<file path="config.mk">
export PLATFORM = ihp-sg13g2
export DESIGN_NAME = ram_arbiter
export DESIGN_NICKNAME = d
export VERILOG_FILES = /design/src/rtl/ram_arbiter.sv
export SDC_FILE = /design/constraint.sdc
export NUM_CORES = 1
export LEC_CHECK = 0
export BUFFER_PORTS_ARGS = -buffer_cell sg13g2_buf_2
export CORE_MARGIN = 17
export CORE_UTILIZATION = 40
export DETAILED_ROUTE_END_ITERATION = 6
export MAX_ROUTING_LAYER = Metal4
export PLACE_DENSITY = 0.71
export SKIP_CTS_REPAIR_TIMING = 1
export SLEW_MARGIN = 30
export SYNTH_ARGS = -nofsm -noshare
export SYNTH_HDL_FRONTEND = slang
export SYNTH_SLANG_ARGS = --single-unit
</file>
<file path="constraint.sdc">
create_clock -name clk -period 2.87 [get_ports clk]
set_input_delay 0.1435 -clock clk [delete_from_list [all_inputs] [get_ports clk]]
set_output_delay 0.1435 -clock clk [all_outputs]
set_load 0.01 [all_outputs]
</file>
<file path="src/rtl/ram_arbiter.sv">
// ---------------------------------------------------------------------------
// ram_arbiter
//
// Two-port arbiter and sequencer in front of a single-port on-chip RAM with
// registered read data.
// Port 0 is the CPU memory interface. Port 1 is the loader/debug (UART)
// interface. Requests are served one at a time through a four-state
// sequence: IDLE -> ACCESS -> CAPTURE -> RESP. Each result is returned to the
// winning port with a one-cycle acknowledge pulse. Every output is a
// register.
//
// Optional build macro:
//   RAM_ARB_ROUND_ROBIN_EN  - when defined, simultaneous requests are granted
//                             to the port that was not granted last. When
//                             undefined, port 0 always has fixed priority.
//
// Ports:
//   clk               system clock, rising edge
//   reset_n           asynchronous active-low reset
//   req0/we0/addr0/wdata0 -> ack0/rdata0   port 0 (CPU) request / response
//   req1/we1/addr1/wdata1 -> ack1/rdata1   port 1 (loader) request / response
//   ram_address, ram_data_in, ram_write_enable   drive the RAM
//   ram_data_out      registered RAM read data (1-cycle latency)
// ---------------------------------------------------------------------------
module ram_arbiter #(
    parameter int ADDR_WIDTH = 6,
    parameter int DATA_WIDTH = 8
) (
    input  logic                  clk,
    input  logic                  reset_n,

    input  logic                  req0,
    input  logic                  we0,
    input  logic [ADDR_WIDTH-1:0] addr0,
    input  logic [DATA_WIDTH-1:0] wdata0,
    output logic                  ack0,
    output logic [DATA_WIDTH-1:0] rdata0,

    input  logic                  req1,
    input  logic                  we1,
    input  logic [ADDR_WIDTH-1:0] addr1,
    input  logic [DATA_WIDTH-1:0] wdata1,
    output logic                  ack1,
    output logic [DATA_WIDTH-1:0] rdata1,

    output logic [ADDR_WIDTH-1:0] ram_address,
    output logic [DATA_WIDTH-1:0] ram_data_in,
    output logic                  ram_write_enable,
    input  logic [DATA_WIDTH-1:0] ram_data_out
);

    typedef enum logic [1:0] {
        IDLE    = 2'd0,
        ACCESS  = 2'd1,
        CAPTURE = 2'd2,
        RESP    = 2'd3
    } state_t;

    state_t state, state_d;

    // grant: port currently being served (0 or 1).
    // op_write: remembers the kind of the current access after
    // ram_write_enable has been cleared.
    logic                  grant, grant_d;
    logic                  op_write, op_write_d;
    logic                  win;

    logic                  ack0_d, ack1_d;
    logic [DATA_WIDTH-1:0] rdata0_d, rdata1_d;
    logic [ADDR_WIDTH-1:0] ram_address_d;
    logic [DATA_WIDTH-1:0] ram_data_in_d;
    logic                  ram_write_enable_d;

`ifdef RAM_ARB_ROUND_ROBIN_EN
    logic                  last_grant, last_grant_d;
`endif

    // Winner selection. This only matters in IDLE when at least one request
    // is high.
    always_comb begin
        // NOTE: every signal written here gets a default first, so no path
        // through the block leaves it unassigned and infers a latch.
        win = 1'b0;
`ifdef RAM_ARB_ROUND_ROBIN_EN
        if (req0 && req1) win = ~last_grant;
        else              win = req1;
`else
        win = ~req0;
`endif
    end

    // Next-state and next-output logic.
    always_comb begin
        state_d            = state;
        grant_d            = grant;
        op_write_d         = op_write;
        ack0_d             = 1'b0;
        ack1_d             = 1'b0;
        rdata0_d           = rdata0;
        rdata1_d           = rdata1;
        ram_address_d      = ram_address;
        ram_data_in_d      = ram_data_in;
        ram_write_enable_d = ram_write_enable;
`ifdef RAM_ARB_ROUND_ROBIN_EN
        last_grant_d       = last_grant;
`endif

        unique case (state)
            IDLE: begin
                if (req0 || req1) begin
                    grant_d            = win;
`ifdef RAM_ARB_ROUND_ROBIN_EN
                    last_grant_d       = win;
`endif
                    ram_address_d      = win ? addr1  : addr0;
                    ram_data_in_d      = win ? wdata1 : wdata0;
                    ram_write_enable_d = win ? we1    : we0;
                    op_write_d         = win ? we1    : we0;
                    state_d            = ACCESS;
                end
            end
            ACCESS: begin
                // The RAM samples the access on the edge that leaves this
                // state, so the write enable is a single-cycle pulse.
                // ram_address keeps its value until the next grant.
                ram_write_enable_d = 1'b0;
                state_d            = CAPTURE;
            end
            CAPTURE: begin
                // Only the granted port is touched. The other port's
                // response registers hold their value.
                if (!op_write) begin
                    if (grant) rdata1_d = ram_data_out;
                    else       rdata0_d = ram_data_out;
                end
                if (grant) ack1_d = 1'b1;
                else       ack0_d = 1'b1;
                state_d = RESP;
            end
            RESP: begin
                // The ack defaults back to 0 on the edge that leaves RESP.
                state_d = IDLE;
            end
            default: state_d = IDLE;
        endcase
    end

    // State register.
    always_ff @(posedge clk or negedge reset_n) begin
        // NOTE: sequential state is updated only with non-blocking
        // assignments, so all registers sample their pre-edge inputs.
        if (!reset_n) state <= IDLE;
        else          state <= state_d;
    end

    // Datapath and output registers. Reset takes effect immediately, which
    // aborts any in-flight access and drops the write enable at once.
    always_ff @(posedge clk or negedge reset_n) begin
        if (!reset_n) begin
            grant            <= 1'b0;
            op_write         <= 1'b0;
            ack0             <= 1'b0;
            ack1             <= 1'b0;
            rdata0           <= '0;
            rdata1           <= '0;
            ram_address      <= '0;
            ram_data_in      <= '0;
            ram_write_enable <= 1'b0;
`ifdef RAM_ARB_ROUND_ROBIN_EN
            last_grant       <= 1'b1;
`endif
        end else begin
            grant            <= grant_d;
            op_write         <= op_write_d;
            ack0             <= ack0_d;
            ack1             <= ack1_d;
            rdata0           <= rdata0_d;
            rdata1           <= rdata1_d;
            ram_address      <= ram_address_d;
            ram_data_in      <= ram_data_in_d;
            ram_write_enable <= ram_write_enable_d;
`ifdef RAM_ARB_ROUND_ROBIN_EN
            last_grant       <= last_grant_d;
`endif
        end
    end

endmodule

</file>
# Word level (Yosys, flattened, before mapping)
# Cells that the tools add are included.
dict set report classes {
  n_shift 0
  bitwise 3
  muxes 11
  n_eq_ne 4
  div 0
  reduce_logical 7
  add_sub_neg 0
  mul 0
  magnitude_cmp 0
}
# cell n
set op_table {}
lappend op_table {{$mux W8} 1}
lappend op_table {{$pmux W2 S4} 1}
lappend op_table {{$mux W1} 6}
lappend op_table {{$mux W6} 1}
lappend op_table {{$reduce_and A3 Y1} 2}
lappend op_table {{$eq A2 B2 Y1 const B} 2}
lappend op_table {{$reduce_and A2 Y1} 2}
lappend op_table {{$not A1 Y1} 3}
lappend op_table {{$eq A2 B1 Y1 const B} 1}
lappend op_table {{$logic_not A2 Y1} 1}
lappend op_table {{$mux W2} 1}
lappend op_table {{$ne A2 B2 Y1 const B} 1}
lappend op_table {{$pmux W1 S2} 1}
lappend op_table {{$reduce_bool A2 Y1} 1}
lappend op_table {{$logic_or A1 B1 Y1} 1}
dict set report word_totals {
  memories 0
  out_inout_bits 33
  elab_cells 35
  mem_bits_rw 0
  latch_bits 0
  ff_bits 37
  rom_bits 0
  in_bits 42
}

# Longest topological paths before layout
dict set report logic_depth {
  ltp_word 3
  depth_mapped 6
  mapped_depth_nobuf 3
}

# Worst setup path before layout
# OpenSTA, ideal clock, no wires.
dict set report synth_path {
  path_kind {reg-to-reg}
  startpoint {register state[0]}
  endpoint {register rdata1[0]}
  setup_time_ns 0.122
  slack_ns 1.963
  period_less_slack_ns 0.907
  n_path_buf 0
  path_stages_with_launch 4
  required_ns 2.748
  arrival_time_ns 0.785
  path_cell_list {dfrbpq_1 -> nand2b_2 -> nor3_2 -> mux2_1}
}
dict set report synth_via {
  elab_chain_len 2
}
# element line
set synth_lines {}
lappend synth_lines {{start: declaration} 59} ;# state_t state, state_d;
lappend synth_lines {{start signal: assignment} 153} ;# else state <= state_d;
lappend synth_lines {{$eq A2 B2 Y1} 108} ;# unique case (state)
lappend synth_lines {{$reduce_and A3 Y1 (no line)} n/a}
lappend synth_lines {{end signal: assignment} 178} ;# rdata1 <= rdata1_d;
lappend synth_lines {{end: declaration} 44} ;# output logic [DATA_WIDTH-1:0] rdata1,
# No other way between the ends.
# A chain may end at the register's enable or synchronous reset.

# Worst setup path after layout
dict set report layout_path {
  startpoint {register state[0]}
  endpoint {register rdata1[7]}
}
# Same word-level chain as after synthesis.

==> impl_summary.txt <==
----------------------------------------------------
[Critical path]
  Data arrival time of the worst path ... 1150 ps
  CP Launch Type ... flip-flop
  Worst Setup End Kind ... flip-flop
  Critical path peak fanout ... 8
  Path type of the worst setup path ... reg2reg
  Cell count of the worst reg-to-reg path ... 3
  WP data required ... 2980 ps

[Finish]
  Final-stage net count ... 239
  Signed area change from the synthesized netlist to the final layout ... 27.1%
  Fraction of layout instances using a drive strength above 1 ... 44.4%
  Area of all placed cells without fillers ... 3710 µm²
  Sequential cell area ... 1810 µm²
  Antenna diode count ... 0
  Multi-input gate area in the final layout ... 1000 µm²
  Number of fillers in the final layout ... 391

[STA]
  Endpoints failing hold ... 0
  Setup total negative slack ... 0 ps
  Final worst hold slack ... 103 ps
  Unrepaired setup endpoints after global routing ... false
  Crit path setup slack, layout ... 1830 ps
  Max-slew headroom at the worst pin ... 85.6%
  Endpoints failing setup ... 0
  Share of the cycle needed by the critical path after routing ... 36.2%
  Clock skew after layout ... 3.57 ps
  Number of max-fanout violations in the final report ... 0
  Worst Tran Pin Value ... 361 ps
  Period minus WS final ... 1040 ps
  Max-slew violation total from the final report ... 0
  Peak Freq ... 963 MHz

[Drt]
  Detailed Route Iter0 Violations ... 25
  Routed wire per std cell ... 28.7 µm
  Number of antenna-violating nets in the routed design ... 0
  Count of vias placed by the detailed router ... 1,088
  Total length of routed wires ... 5.69 mm
  Number of remaining DRC errors ... 0
  First-pass iteration count of the detailed router ... 4
  Post-DR vias/cell ... 5.49

[Place]
  Post-place setup slack ... 1810 ps
  Gpl congestion ... 0.691
  HPWL after detailed placement ... 4.66 mm
  Total of buffers placed on input and output ports ... 74
  Dpl cell area ... 3560 µm²

[Power]
  Post-layout total power ... 1.92 mW
  Static leakage ... 233 nW
  Max rail drop VDD ... 3000 µV
  Power per Cell Area ... 518 nW/µm²

[Floorplan]
  N_taps ... 0
  Row Count ... 22
  Effective utilization at floorplan ... 41.3%
  Horizontal die dimension ... 119 µm
  Chip height ... 119 µm
  I/O pin cnt ... 75
  Die outline area ... 14,300 µm²
  Core footprint ... 7070 µm²

[Hold path]
  Class of the worst hold path ... in2async

[GRT]
  Initial antenna violation count ... 0
  Metal4 global-route usage ... 0%
  Fraction of Metal3 tracks used by global routing ... 9.80%
  Global route total overflow ... 0
  Global-route layer with the greatest usage ... Metal2
  Global-route Metal2 utilization ... 13.2%
  Via count of the first global-routing pass ... 1,281
  First-pass GRT wire length ... 8.51 mm
  Maximum number of pins on one net before global-route repair ... 9
  Overall routing resource usage ... 7.88%

[Yosys]
  Mean post-synth cell area ... 27.0 µm²
  Count of mapped cells out of synthesis ... 108
  Cell area after synthesis ... 2920 µm²
  Fraction of the yosys area taken by sequential cells ... 62.1%
  Post-synth net total ... 150
  Number of synthesized register bits ... 37
  Synthesis Warnings ... 1
  Number of different library cells in the post-synthesis netlist ... 19

[Clock tree]
  Clock tree from TritonCTS ... built
  Maximum number of buffers from clock root to sink ... 2
  Insertion delay to the later sink of the worst-skew pair ... 220 ps
  Clock input transition at the sequential cells of the worst setup and hold paths ... 40 ps
  TritonCTS Sinks ... 37
  Cell at the root of the clock tree ... buf_4
  Number of H-tree branching levels ... 3
  Number of clock buffers inserted by TritonCTS ... 9

[Status]
  Result of the run ... completed

[Flow run]
  Max_cap viols ... 0

----------------------------------------------------
cells in the mapped netlist:
master	instances	area, µm²
buf_1	1	7.26
inv_1	2	10.9
o21ai_1	3	27.2
dfrbpq_1	37	1810
buf_8	3	70.8
a22oi_1	2	21.7
nor2b_1	2	18.1
xor2_1	1	14.5
nand2b_1	1	9.07
nor2_2	1	10.9
or2_2	1	10.9
nor3_2	1	16.3
mux2_1	44	798
or3_2	1	14.5
nand2_1	1	7.26
buf_4	1	14.5
nand2b_2	1	14.5
nor2_1	3	21.8
a21oi_1	2	18.1
registers in the layout, summed over array words and instances, names as in the netlist:
register	flops
grant	1
ack1	1
ack0	1
op_write	1
ram_write_enable	1
rdata1	8
ram_address	6
rdata0	8
ram_data_in	8
state	2
final timing paths:
path	from	endpoint	slack (ps)
setup / recovery	state[0]	rdata1[7]	1830
hold / removal	reset_n	ram_data_in[4]	100
setup reg to reg	state[0]	rdata1[7]	1830
hold reg to reg	grant	ack0	260
max in group asynchronous	reset_n	rdata0[0]	2220
min in group clk	req1	grant	110
where the power goes:
group | switching [mW] | total (mW) | internal [mW]
combinational | 0.219 | 0.548 | 0.329
clock | 0.113 | 0.231 | 0.118
sequential | 0.0907 | 1.14 | 1.05
final cells by class:
cell class,instances,share of cell area [%]
flip-flops and latches,37,48.9
inverters,2,0.293
clock buffers,9,3.52
repair buffers,83,19.9
clock inverters,3,0.440
multi-input cells,64,27.0
cells in the final DEF, fill, tap and decap left out, types with 2 or more instances in the layout:
| master | count |
|---|---|
| nor2_1 | 3 |
| buf_1 | 9 |
| buf_2 | 74 |
| a22oi_1 | 2 |
| inv_1 | 5 |
| buf_4 | 9 |
| nor2b_1 | 2 |
| a21oi_1 | 2 |
| o21ai_1 | 3 |
| mux2_1 | 44 |
| dfrbpq_1 | 37 |
worst max-delay path, cell delays in order (launching register included):
cell and delay, ps:
dfrbpq_1 230, nand2b_2 150, nor3_2 310, mux2_1 240
stage by stage:
| stage | instances | util, % |
|---|---|---|
| 2_1_floorplan | 108 | - |
| 3_3_place_gp | 186 | 50.4 |
| 3_5_place_dp | 186 | 50.4 |
| 4_1_cts | 198 | 52.5 |
| 5_1_grt | 198 | 52.5 |
| 6_report | 198 | 52.5 |
kinds of logic after synthesis:
group | after synthesis | synth area share, %
xor gates and xnor gates | 1 | 0.497
and+or+nand+nor | 12 | 4.23
DFF | 37 | 62.1
muxes | 44 | 27.3
buffers and inverters | 7 | 3.54
AOI/OAI and AO/OA | 7 | 2.30
metal layers:
layer | share of wire, % | up-vias | wire length, µm
Metal1 | - | 593 | -
Metal2 | 50 | 495 | 2870
Metal3 | 50 | 0 | 2820
Metal4 | 0 | 0 | 0
Metal5 | 0 | - | 0
Note: power is estimated with default switching activity, not from simulation.
